===== src/rtl/cmp_pkg.sv =====
// Purpose: shared constants and helpers for the sequential magnitude comparator.
// Latency: n/a (package only).
// Backpressure: n/a (package only).
package cmp_pkg;

  // FSM encoding. A single bit is enough because there are only two states.
  localparam logic [0:0] ST_IDLE    = 1'b0;
  localparam logic [0:0] ST_COMPARE = 1'b1;

  // Result flag encoding used when the three flags travel together as one bus.
  typedef struct packed {
    logic lt;
    logic eq;
    logic gt;
  } cmp_flags_t;

  // Number of DIGIT-wide slices in a WIDTH-bit operand.
  function automatic int num_digits(input int width, input int digit);
    return width / digit;
  endfunction

  // Width of the digit down counter. The counter holds values up to
  // NUM_DIGITS-1, so clog2(NUM_DIGITS) bits suffice. A single-digit
  // configuration still needs a 1-bit counter to avoid a zero-width vector.
  function automatic int cnt_width(input int n);
    return ($clog2(n) < 1) ? 1 : $clog2(n);
  endfunction

endpackage


===== src/rtl/digit_comparator.sv =====
// Purpose: combinational unsigned compare of one DIGIT-wide slice.
// Latency: 0 cycles (pure combinational).
// Backpressure: none; outputs follow inputs.
//
// Ports:
//   a, b  in   DIGIT  digit slices to compare (unsigned)
//   lt    out  1      a < b
//   eq    out  1      a == b
//   gt    out  1      a > b
module digit_comparator #(
  parameter int DIGIT = 2
) (
  input  logic [DIGIT-1:0] a,
  input  logic [DIGIT-1:0] b,
  output logic             lt,
  output logic             eq,
  output logic             gt
);

  assign lt = (a <  b);
  assign eq = (a == b);
  assign gt = (a >  b);

endmodule


===== src/rtl/seq_mag_comparator.sv =====
// Purpose: multi-cycle MSB-first magnitude comparator, DIGIT bits per cycle, signed/unsigned.
// Latency: done 1..NUM_DIGITS cycles after the start edge (first differing digit when EARLY_EXIT=1).
// Backpressure: start is ignored while busy; a start in the done cycle is accepted.
//
// Ports:
//   clk          in   1      rising-edge clock
//   rst_n        in   1      asynchronous active-low reset
//   start        in   1      request; accepted only when busy==0
//   signed_mode  in   1      1: operands are two's complement; sampled with start
//   A, B         in   WIDTH  operands; sampled with start
//   busy         out  1      comparison in progress
//   done         out  1      one-cycle completion pulse
//   A_lt_B       out  1      registered result A < B  (held until next completion)
//   A_eq_B       out  1      registered result A == B (held until next completion)
//   A_gt_B       out  1      registered result A > B  (held until next completion)
module seq_mag_comparator
  import cmp_pkg::*;
#(
  parameter int WIDTH      = 8,
  parameter int DIGIT      = 2,
  parameter int EARLY_EXIT = 1
) (
  input  logic             clk,
  input  logic             rst_n,
  input  logic             start,
  input  logic             signed_mode,
  input  logic [WIDTH-1:0] A,
  input  logic [WIDTH-1:0] B,
  output logic             busy,
  output logic             done,
  output logic             A_lt_B,
  output logic             A_eq_B,
  output logic             A_gt_B
);

  localparam int NUM_DIGITS = num_digits(WIDTH, DIGIT);
  localparam int CW         = cnt_width(NUM_DIGITS);
  localparam logic [CW-1:0] CNT_LOAD = CW'(NUM_DIGITS - 1);

  // ------------------------------------------------------------------
  // State
  // ------------------------------------------------------------------
  logic [0:0]       state;
  logic [WIDTH-1:0] a_sh;
  logic [WIDTH-1:0] b_sh;
  logic [CW-1:0]    cnt;
  logic             dec_lt;   // sticky decision, only used when EARLY_EXIT=0
  logic             dec_gt;

  // ------------------------------------------------------------------
  // Operand load: flipping the sign bit maps two's complement order onto
  // unsigned order (-2^(W-1) -> 0, 2^(W-1)-1 -> all ones), so the digit
  // datapath only ever needs an unsigned compare.
  // ------------------------------------------------------------------
  logic [WIDTH-1:0] sign_flip;
  logic [WIDTH-1:0] a_load;
  logic [WIDTH-1:0] b_load;

  assign sign_flip = {signed_mode, {(WIDTH-1){1'b0}}};
  assign a_load    = A ^ sign_flip;
  assign b_load    = B ^ sign_flip;

  // ------------------------------------------------------------------
  // Top-digit compare
  // ------------------------------------------------------------------
  logic [DIGIT-1:0] a_dig;
  logic [DIGIT-1:0] b_dig;
  logic             dig_lt;
  logic             dig_eq;
  logic             dig_gt;

  assign a_dig = a_sh[WIDTH-1 -: DIGIT];
  assign b_dig = b_sh[WIDTH-1 -: DIGIT];

  digit_comparator #(
    .DIGIT (DIGIT)
  ) u_digit_cmp (
    .a  (a_dig),
    .b  (b_dig),
    .lt (dig_lt),
    .eq (dig_eq),
    .gt (dig_gt)
  );

  // ------------------------------------------------------------------
  // Completion and result selection
  // ------------------------------------------------------------------
  logic       in_compare;
  logic       diff_seen;
  logic       dig_diff;
  logic       last_digit;
  logic       early_hit;
  logic       finish;
  cmp_flags_t result;

  assign in_compare = (state == ST_COMPARE);
  assign diff_seen  = dec_lt | dec_gt;
  assign dig_diff   = ~dig_eq;
  assign last_digit = (cnt == '0);
  assign early_hit  = (EARLY_EXIT != 0) && dig_diff;
  assign finish     = in_compare && (early_hit || last_digit);

  // The most significant differing digit decides. If an earlier digit
  // already differed, its sticky decision wins over the current digit;
  // otherwise the current digit decides (this also covers the early-exit
  // case, where diff_seen is never set before finishing).
  always_comb begin
    result = '0;
    if (diff_seen) begin
      result.lt = dec_lt;
      result.gt = dec_gt;
    end else begin
      result.lt = dig_lt;
      result.eq = dig_eq;
      result.gt = dig_gt;
    end
  end

  // ------------------------------------------------------------------
  // FSM, datapath and output registers
  // ------------------------------------------------------------------
  always_ff @(posedge clk or negedge rst_n) begin
    if (!rst_n) begin
      state  <= ST_IDLE;
      a_sh   <= '0;
      b_sh   <= '0;
      cnt    <= '0;
      dec_lt <= 1'b0;
      dec_gt <= 1'b0;
      done   <= 1'b0;
      A_lt_B <= 1'b0;
      A_eq_B <= 1'b0;
      A_gt_B <= 1'b0;
    end else begin
      done <= 1'b0;
      case (state)
        ST_IDLE: begin
          // Result flags are deliberately left alone here: they hold the
          // previous outcome until this new operation completes.
          if (start) begin
            a_sh   <= a_load;
            b_sh   <= b_load;
            cnt    <= CNT_LOAD;
            dec_lt <= 1'b0;
            dec_gt <= 1'b0;
            state  <= ST_COMPARE;
          end
        end
        ST_COMPARE: begin
          a_sh <= a_sh << DIGIT;
          b_sh <= b_sh << DIGIT;
          cnt  <= cnt - 1'b1;
          // Capture only the first difference; later digits are less
          // significant and must not override it.
          if (dig_diff && !diff_seen) begin
            dec_lt <= dig_lt;
            dec_gt <= dig_gt;
          end
          if (finish) begin
            state  <= ST_IDLE;
            done   <= 1'b1;
            A_lt_B <= result.lt;
            A_eq_B <= result.eq;
            A_gt_B <= result.gt;
          end
        end
        default: state <= ST_IDLE;
      endcase
    end
  end

  // busy is a decode of a registered state bit, so it is glitch-free.
  assign busy = in_compare;

endmodule

===== config.mk =====
export PLATFORM = asap7
export DESIGN_NAME = seq_mag_comparator
export DESIGN_NICKNAME = d
export VERILOG_FILES = /design/src/rtl/cmp_pkg.sv /design/src/rtl/digit_comparator.sv /design/src/rtl/seq_mag_comparator.sv
export SDC_FILE = /design/constraint.sdc
export NUM_CORES = 1
export LEC_CHECK = 0
export ABC_AREA = 1
export BUFFER_PORTS_ARGS = -buffer_cell BUFx4_ASAP7_75t_R
export CORE_ASPECT_RATIO = 1.75
export CORE_MARGIN = 3
export CORE_UTILIZATION = 55
export CORNER = BC
export DETAILED_ROUTE_END_ITERATION = 6
export GPL_ROUTABILITY_DRIVEN = 0
export GPL_TIMING_DRIVEN = 0
export PLACE_DENSITY = 0.8
export SLEW_MARGIN = 20
export SYNTH_ARGS = -nofsm -noshare
export SYNTH_HDL_FRONTEND = slang
export SYNTH_SLANG_ARGS = --single-unit

===== constraint.sdc =====
# times in ps, capacitances in fF
create_clock -name clk -period 180 [get_ports clk]
set_input_delay 18 -clock clk [delete_from_list [all_inputs] [get_ports clk]]
set_output_delay 18 -clock clk [all_outputs]
set_load 2 [all_outputs]

==> flow_summary.ini, run 1 <==
[floorplanning]
die_area_sq_um = 142.8
chipHeight_microns = 13.72
die_w_microns = 10.41
core-area_sq_um = 31.89
rows = 27
num_io_pins = 25
start_util_pct = 58.76

[clocking]
numCtsBuffers = 3
clk_latency_ps = 37
cts.clk_slew.worst_paths_ps = 31
cts_tree = built
clock-sinks = 25
clock_path_buffers = 2
cts_htree_levels = 1
clockRootBuffer = BUFx2

[min_path]
whs_path_depth = 3
whs_endpoint = b_sh[3]$_DFFE_PN0P_
hp-start = B[3]
worstHoldPathType = in2reg

[critical_path]
critPathCaptureType = flip-flop
cp-startpoint = busy$_DFF_PN0_
r2r_end = A_gt_B$_DFFE_PN0P_
cp_max_fo = 15
path_class = reg2reg
r2r_cells = 6
reg2reg_from = busy$_DFF_PN0_
cp.required_ps = 204
crit_path_start_kind = flip-flop
reg2reg_setup_slack_ps = 7
critPathArrivalTime_ps = 197

[sta]
finalHoldViolCount = 0
relSlewSlack_pct = 71.58
maxSlewViolCount = 0
fin_crit_sh_pct = 96.26
setup_viol = 0
max_freq_mhz = 5771
tns_ps = 0
rsz0062_at_grt = no
hold-worst-slack_ps = 8.254
finClkSkew_ps = 4.188
period_minus_slack_ps = 173.3
tightest_slew_ps = 90.94

[route]
wire_per_inst_microns = 1.563
via_per_inst = 5.387
drtPass1Iterations = 2
drt_iter0_drc = 50
vias = 1282
drc = 0
ant_nets = 0
wl_m4_microns = 58
routed-wl-m3_microns = 178
drt-m2-wl_microns = 109
wl_microns = 372
highest_layer = M5

[logic_synthesis]
syn_avg_cell_area_sq_um = 0.1523
yosysTopAreaCell = DFFASRHQNx1
yosysWarnings = 1
yosys.area.top_type_share_pct = 50.58
syn_area_sq_um = 18.74
synth_seq_area_share_pct = 50.58
synthCells = 123
synthDistinctLibCells = 23
ys_seq_elements = 25
postSynth.asyncResetShare_pct = 100.0
ys_top_cells_by_area = DFFASRHQNx1 (51%), AO22x1 (9.8%), INVx1 (5.4%)
ys.flop_type = DFFASRHQNx1

[power_and_ir_drop]
peakVddDrop_uv = 12250
power_frac_seq_pct = 37.4
combPwrFrac_pct = 53.9
power.switching_uw = 433.5
swShare_pct = 42.01
p_leak_nw = 10.62
p_clk_share_pct = 8.7
p_per_area_nw_per_um2 = 41580
power.internal_uw = 598.3

[layout]
syn_to_final_growth_pct = 32.45
fillers = 168
final_cell_mix = DFFASRHQNx1 (25), TIEHIx1 (25), BUFx4 (24)
drive_gt1_share_pct = 29.35
final_nets = 205
design_area_sq_um = 24.82
diodes = 0

[grt]
grt-ovfl-total = 0
grt_pass1_wl_microns = 622
gr-usage-all-layers_pct = 3.266
grt_max_degree = 26
first_global_vias = 1342

[placement]
place.detailed.hpwl_microns = 301.9
place_area_sq_um = 23.81
io_buffers = 24

[outcome]
status = complete, no violations

[job]
maxCapViolCount = 0
## routing by layer
metal,up-vias,GRT usage (%)
M1,492,-
M2,711,5.291
M3,62,6.462
M4,17,2.755
M5,0,1.557
M6,0,0
M7,-,0
## Yosys cell counts (all sizes together), types with 2 or more instances
library cell / instances
AO221: 2
OAI21: 7
AOI21: 3
INV: 25
BUF: 4
NAND2: 9
XNOR2: 2
AO22: 14
OR2: 2
AO21: 10
NOR2: 9
DFFASRHQN: 25
NAND3: 2
XOR2: 4
## power by group through the flow
stage / logic (mW) / clock network [mW] / registers, mW
6_report: 0.556 / 0.0899 / 0.386
3_5_place_dp: 0.555 / 0 / 0.393
2_1_floorplan: 0.460 / 0 / 0.385
4_1_cts: 0.556 / 0.0900 / 0.387
3_3_place_gp: 0.547 / 0 / 0.390
5_1_grt: 0.584 / 0.0960 / 0.392
## layout make-up
cell class              instances  area [sq um]  share of cell area (%)
tie cells                      25         1.094                   4.407
plain buffers                   3        0.2479                  0.9988
multi-input cells              68         7.829                   31.55
repair buffers                 34         3.178                   12.81
clock buffers                   4        0.2916                   1.175
well taps                      54         1.575                   6.345
flip-flops and latches         25         9.477                   38.19
inverters                      25         1.123                   4.524
## cells by family after synthesis
group | after synthesis | share of synthesized area [%]
flops | 25 | 50.58
compound gates | 38 | 23.58
buf+inv | 29 | 7.704
xor+xnor | 6 | 5.292
other cells | 1 | 0.2335
simple gates | 24 | 12.61
## worst max-delay path, cell delays in order, from the launching register on
cell	delay, ps
DFFASRHQNx1	43
BUFx3	19
INVx2	23
OAI21x1	30
NAND2x2	25
INVx2	8
OAI21x1	9
## registers in the layout, indices dropped and copies added, names as in the netlist
| signal | cells |
|---|---|
| a_sh | 8 |
| b_sh | 8 |
| cnt | 2 |
| A_eq_B | 1 |
| A_gt_B | 1 |
| A_lt_B | 1 |
| busy | 1 |
| dec_gt | 1 |
| dec_lt | 1 |
| done | 1 |
## per-stage QoR
step                      util [%]  power, mW  setup WS [ps]  cells
final                        77.82      1.032          6.733    238
after global routing         77.82      1.073          1.241    238
after CTS                    77.64      1.033          5.804    238
after detailed placement     74.67     0.9477          19.77    225
after global placement       74.67     0.9373          21.02    225
after floorplan                  -     0.8456          27.58    147
## repair_timing
item | 4_1_cts | 5_1_grt
endpoints found under the setup margin | 1 | 1
endpoints found under the hold margin | 33 | 0
hold buffers | 10 | 0
pin swaps | 0 | 0
resized for setup | 0 | 1
setup buffers | 0 | 0
## how the worst max path moves through the flow
stage	to	slack [ps]	cells past startpoint
after CTS	b_sh[0]$_DFFE_PN0P_	6	5
after global routing	A_gt_B$_DFFE_PN0P_	1	6
after floorplan	A_gt_B$_DFFE_PN0P_	28	5
after detailed placement	A_gt_B$_DFFE_PN0P_	20	5
final	A_gt_B$_DFFE_PN0P_	7	6
after global placement	A_gt_B$_DFFE_PN0P_	21	5
Note: power is estimated with default switching activity, not from simulation.
==> run 2: changes to the inputs <==
ABC_AREA = not set   (was 1)
GPL_ROUTABILITY_DRIVEN = 1   (was 0)
PLACE_DENSITY = 0.79   (was 0.8)
==> run 2 against run 1 <==
Global-route usage rose by 0.14 points. Synthesized cell count increased by 4.1%. Combinational power shrank 3%. Power increased by 4.3%. Critical path type is now reg2out. Hold slack got worse by 5.7 ps.
==> flow_summary.ini, run 2 <==
[route]
wl_microns = 404
drt_iter0_drc = 18
drt-m2-wl_microns = 121
ant_nets = 0
via_per_inst = 5.686
wl_m4_microns = 56
routed-wl-m3_microns = 194
drc = 0
drtPass1Iterations = 3
vias = 1342
wire_per_inst_microns = 1.712

[floorplanning]
rows = 28
chipHeight_microns = 13.87
core-area_sq_um = 33.48
num_io_pins = 25
die_area_sq_um = 145.6
start_util_pct = 58.19
die_w_microns = 10.50

[logic_synthesis]
ys_seq_elements = 25
yosysTopAreaCell = DFFASRHQNx1
syn_area_sq_um = 19.48
postSynth.asyncResetShare_pct = 100.0
syn_avg_cell_area_sq_um = 0.1522
yosys.area.top_type_share_pct = 48.65
ys_top_cells_by_area = DFFASRHQNx1 (49%), OA211x2 (11%), NAND2x1 (9.0%)
synth_common_cells = DFFASRHQNx1 (25), NAND2x1 (20), OA211x2 (19)
yosysWarnings = 1
synthDistinctLibCells = 21
ys.flop_type = DFFASRHQNx1
synth_seq_area_share_pct = 48.65
synthCells = 128
post-synth-top-count-cell = DFFASRHQNx1

[critical_path]
cp_max_fo = 19
path_class = reg2out
critPathArrivalTime_ps = 151
cpMaxStageDelayCell = DFFASRHQNx1
crit_path_start_kind = flip-flop
worstPathCellList = BUFx6f > INVx5 > BUFx4
cpPeakStageDelay_ps = 47
cp.required_ps = 162
critPathCaptureType = output pin

[sta]
finClkSkew_ps = 2.972
rsz0062_at_grt = no
tightest_slew_ps = 81.08
finalWorstSetupSlack_ps = 11.11
max_freq_mhz = 5921
tns_ps = 0
relSlewSlack_pct = 74.66
fin_crit_sh_pct = 93.83
hold-worst-slack_ps = 2.590
maxSlewViolCount = 0
setup_viol = 0
period_minus_slack_ps = 168.9
finalHoldViolCount = 0

[layout]
syn_to_final_growth_pct = 27.69
final_nets = 201
utilization_pct = 74.30
drive_gt1_share_pct = 38.89
fillers = 209
diodes = 0
final_cell_mix = DFFASRHQNx1 (25), TIEHIx1 (25), BUFx4 (23)
top_regs = a_sh: 8 flops, b_sh: 8 flops, cnt: 2 flops

[power_and_ir_drop]
total_power_mw = 1.076
p_leak_nw = 11.33
p_per_area_nw_per_um2 = 43250
peakVddDrop_uv = 11280

[placement]
io_buffers = 23
place.detailed.hpwl_microns = 328.4
routabilityCongestion = 0.4996
post-place-ws_ps = 32.31

[clocking]
clock-sinks = 25
clockRootBuffer = BUFx2
cts_htree_levels = 1
clk_latency_ps = 36
cts_setup_buffers = 0
numCtsBuffers = 3
clock_path_buffers = 2
cts_tree = built
cts.clk_slew.worst_paths_ps = 29
cts_resized = 0

[grt]
grt_pass1_wl_microns = 642
first_global_vias = 1334
grt_max_degree = 26
grt-ovfl-total = 0
gr-usage-all-layers_pct = 3.407

[min_path]
worstHoldPathType = in2reg

[outcome]
status = complete, no violations

[job]
maxCapViolCount = 0
## run 2: changes by cell type after synthesis, moves of 3 or more
cell | previous run | this run
OAI21x1 | 7 | 0
INVx1 | 23 | 13
AOI21x1 | 3 | 14
AO21x1 | 10 | 7
NAND2x1 | 7 | 20
OA211x2 | 0 | 19
NOR2x1 | 9 | 4
AO22x1 | 14 | 0
## run 2: what timing repair did
action | 4_1_cts | 5_1_grt
endpoints found under the hold margin | 25 | 0
hold buffers | 2 | 0
endpoints found under the setup margin | 1 | 0
## run 2: metal layers
metal | up-vias | part of all wire [%] | global-route usage [%]
M2 | 741 | 30 | 5.656
M6 | 0 | 0 | 0
M4 | 16 | 14 | 2.195
M7 | - | 0 | 0
M3 | 69 | 48 | 6.811
M5 | 2 | 7.7 | 2.064
M1 | 514 | - | -
## run 2: path summary, 6_finish.rpt
check,from,to,slack (ps),cells after the start
min in group asynchronous,rst_n,busy$_DFF_PN0_,16,3
worst max register to register,busy$_DFF_PN0_,A_eq_B$_DFFE_PN0P_,21,5
worst max-delay path,busy$_DFF_PN0_,busy,11,3
worst min-delay path,B[0],b_sh[0]$_DFFE_PN0P_,3,2
max in group asynchronous,rst_n,dec_lt$_DFFE_PN0P_,144,3
worst min register to register,b_sh[3]$_DFFE_PN0P_,b_sh[5]$_DFFE_PN0P_,39,1
## run 2: final cells by class
type                    instances  area, sq um  area share, %
clock buffers                   4       0.2916          1.172
plain buffers                   7       0.6707          2.696
tie cells                      25        1.094          4.396
flip-flops and latches         25        9.477          38.10
repair buffers                 25        2.493          10.02
well taps                      56        1.633          6.565
inverters                      15       0.7290          2.931
multi-input cells              79        8.486          34.11
## run 2: kinds of logic after synthesis
logic type             Yosys count  synth area share, %
AO/OA/AOI/OAI                   46                26.65
XOR/XNOR                         4                3.293
other                            1               0.2246
AND/OR/NAND/NOR                 29                13.62
buffers and inverters           23                7.560
flip-flops                      25                48.65
## run 2: critical path, delay by kind of cell, from the launching register on
kind,cells,cell delay [ps]
buffers and inverters,3,58
flip-flops,1,47
## run 2: per-stage QoR
stage | std cells | cell area [sq um]
6_report | 236 | 24.87
2_1_floorplan | 152 | 20.53
5_1_grt | 236 | 24.87
3_3_place_gp | 231 | 24.51
4_1_cts | 236 | 24.87
3_5_place_dp | 231 | 24.51
## run 2: power by group
| group | switching (mW) | internal [mW] |
|---|---|---|
| clock network | 0.0610 | 0.0299 |
| registers | 0.0929 | 0.351 |
| logic | 0.256 | 0.285 |
| total | 0.410 | 0.666 |
==> run 3: changes to the inputs <==
SYNTH_HIERARCHICAL = 1   (was not set)
SYNTH_MINIMUM_KEEP_SIZE = 0   (was not set)
==> run 3 against run 2 <==
First-iteration DRC count rose to 2.6 times the previous value. Clock power rose by 5.2%. Sequential cell count did not move. Maximum frequency fell by 3.3%. Via count fell by 1.8%. Core utilization rose by 3.8 points. Synthesized cell count fell by 5.5%. Cell count fell by 1.3%. Hold slack got worse by 1.4 ps. Critical path type is now reg2reg. Sequential power barely moved. Critical path depth rose by 2.
==> flow_summary.ini, run 3 <==
[logic_synthesis]
postSynth.asyncResetShare_pct = 100.0
yosys.area.top_type_share_pct = 49.85
syn_area_sq_um = 19.01
synth_comb_area_leader = compound AO/OA/AOI/OAI gates
synth-simple-area-share_pct = 16.41
synthDistinctLibCells = 28
synth_xor_area_share_pct = 2.607
yosysTopAreaCell = DFFASRHQNx1
yosysWarnings = 33
synth_seq_area_share_pct = 49.85
syn_avg_cell_area_sq_um = 0.1571
post-synth-top-count-cell = DFFASRHQNx1
ys_top_cells_by_area = DFFASRHQNx1 (50%), NAND2x1 (8.3%), OA211x2 (8.0%)
synthCells = 121
synth_common_cells = DFFASRHQNx1 (25), NAND2x1 (18), OA211x2 (13)
synth_compound_area_share_pct = 22.85
synthAdderAreaFrac_pct = 1.380
ys.flop_type = DFFASRHQNx1
ys_seq_elements = 25

[sta]
fin_crit_sh_pct = 97.06
setup_viol = 0
finClkSkew_ps = 3.299
tightest_slew_ps = 82.95
rsz0062_at_grt = no
tns_ps = 0
finalHoldViolCount = 0
hold-worst-slack_ps = 1.153
relSlewSlack_pct = 74.08
period_minus_slack_ps = 174.7
finalWorstSetupSlack_ps = 5.293
max_freq_mhz = 5724
maxSlewViolCount = 0

[route]
wl_microns = 401
drc = 0
drt_iter0_drc = 46
vias = 1318
via_per_inst = 5.657
wire_per_inst_microns = 1.721
drtPass1Iterations = 4
ant_nets = 0

[critical_path]
critPathCaptureType = flip-flop
r2r_cells = 5
reg2reg_setup_slack_ps = 5
r2r_end = A_eq_B$_DFFE_PN0P_
crit_path_start_kind = flip-flop
critPathArrivalTime_ps = 200
reg2reg_from = b_sh[7]$_DFFE_PN0P_
path_class = reg2reg
cp_max_fo = 5
cp.required_ps = 205

[grt]
grt_use_m2_pct = 5.677
grt_use_m4_pct = 2.520
gr-usage-all-layers_pct = 3.438
busiest_layer = M3
grt_pass1_wl_microns = 645
first_global_vias = 1374
grt_max_degree = 26
grt-ovfl-total = 0
use_m3_pct = 6.892

[floorplanning]
start_util_pct = 59.62
rows = 27
die_w_microns = 10.44
num_io_pins = 25
core-area_sq_um = 31.89
die_area_sq_um = 143.9
chipHeight_microns = 13.78

[power_and_ir_drop]
peakVddDrop_uv = 18510
p_per_area_nw_per_um2 = 44100
total_power_mw = 1.098
p_leak_nw = 11.41

[layout]
final_cell_mix = DFFASRHQNx1 (25), TIEHIx1 (25), BUFx4 (24)
drive_gt1_share_pct = 37.99
utilization_pct = 78.10
top_regs = a_sh: 8 flops, b_sh: 8 flops, cnt: 2 flops
syn_to_final_growth_pct = 30.98
final_nets = 200
fillers = 165
diodes = 0

[min_path]
whs_endpoint = a_sh[0]$_DFFE_PN0P_
hp-start = A[0]
whs_path_depth = 2
worstHoldPathType = in2reg

[placement]
post-place-ws_ps = 11.84
io_buffers = 24
place.detailed.hpwl_microns = 322.6
routabilityCongestion = 0.4972

[job]
maxCapViolCount = 0

[clocking]
clk_latency_ps = 38
cts_htree_levels = 1
clockRootBuffer = BUFx2
numCtsBuffers = 3
cts_tree = built
clock_path_buffers = 2
clock-sinks = 25
cts.clk_slew.worst_paths_ps = 32

[outcome]
status = complete, no violations
==> run 3: per-stage QoR <==
stage               cell area, sq um  instances
floorplan                      20.06        145
global placement               24.09        223
detailed placement             24.09        223
CTS                            24.65        230
global route                   24.90        233
finish                         24.90        233
==> run 3: critical path: stages, from the launching register on <==
cell and delay (ps):
DFFASRHQNx1 48, INVx1 16, XOR2x1 23, NOR3x1 21, AO21x1 29, AO32x1 24
==> run 3: worst max-delay path by stage <==
stage / slack, ps / endpoint / startpoint
after global placement: 14 / A_eq_B$_DFFE_PN0P_ / b_sh[7]$_DFFE_PN0P_
final: 5 / A_eq_B$_DFFE_PN0P_ / b_sh[7]$_DFFE_PN0P_
after CTS: 1 / busy / busy$_DFF_PN0_
after detailed placement: 12 / A_eq_B$_DFFE_PN0P_ / b_sh[7]$_DFFE_PN0P_
after global routing: 0.2 / A_eq_B$_DFFE_PN0P_ / b_sh[7]$_DFFE_PN0P_
after floorplan: 23 / A_eq_B$_DFFE_PN0P_ / b_sh[7]$_DFFE_PN0P_
==> run 3: repair_timing <==
action	in CTS	in global routing
endpoints found under the setup margin	1	1
endpoints found under the hold margin	25	2
gates resized for setup	1	1
setup buffers	1	1
hold buffers	2	2
==> run 3: kinds of logic (layout without fill, tap and decap cells) <==
group,count (synthesis),after routing
compound gates,35,35
simple gates,34,34
flops,25,25
buf+inv,21,55
xor+xnor,3,3
fa+ha+maj,2,2
other cells,1,25
==> run 3: layout make-up <==
class                   instances  area (sq um)  share of cell area, %
repair buffers                 30         2.916                  11.71
multi-input cells              74         8.223                  33.02
plain buffers                   6        0.5978                  2.400
tie cells                      25         1.094                  4.391
clock buffers                   3        0.2187                 0.8782
clock inverters                 1       0.08748                 0.3513
inverters                      15        0.7144                  2.869
flip-flops and latches         25         9.477                  38.06
well taps                      54         1.575                  6.323
==> run 3: where the power goes <==
| part | switching, mW | internal, mW |
|---|---|---|
| clock network | 0.0687 | 0.0269 |
| logic | 0.282 | 0.280 |
| registers | 0.0868 | 0.354 |
| total | 0.437 | 0.661 |
==> run 3: metal layers <==
metal  share of wire (%)  vias up  wire (microns)
M1                     -      499               -
M7                     0        -               0
M6                     0        0               0
M4                    15       12              61
M2                    28      725             111
M5                   4.7        0              19
M3                    52       82             209
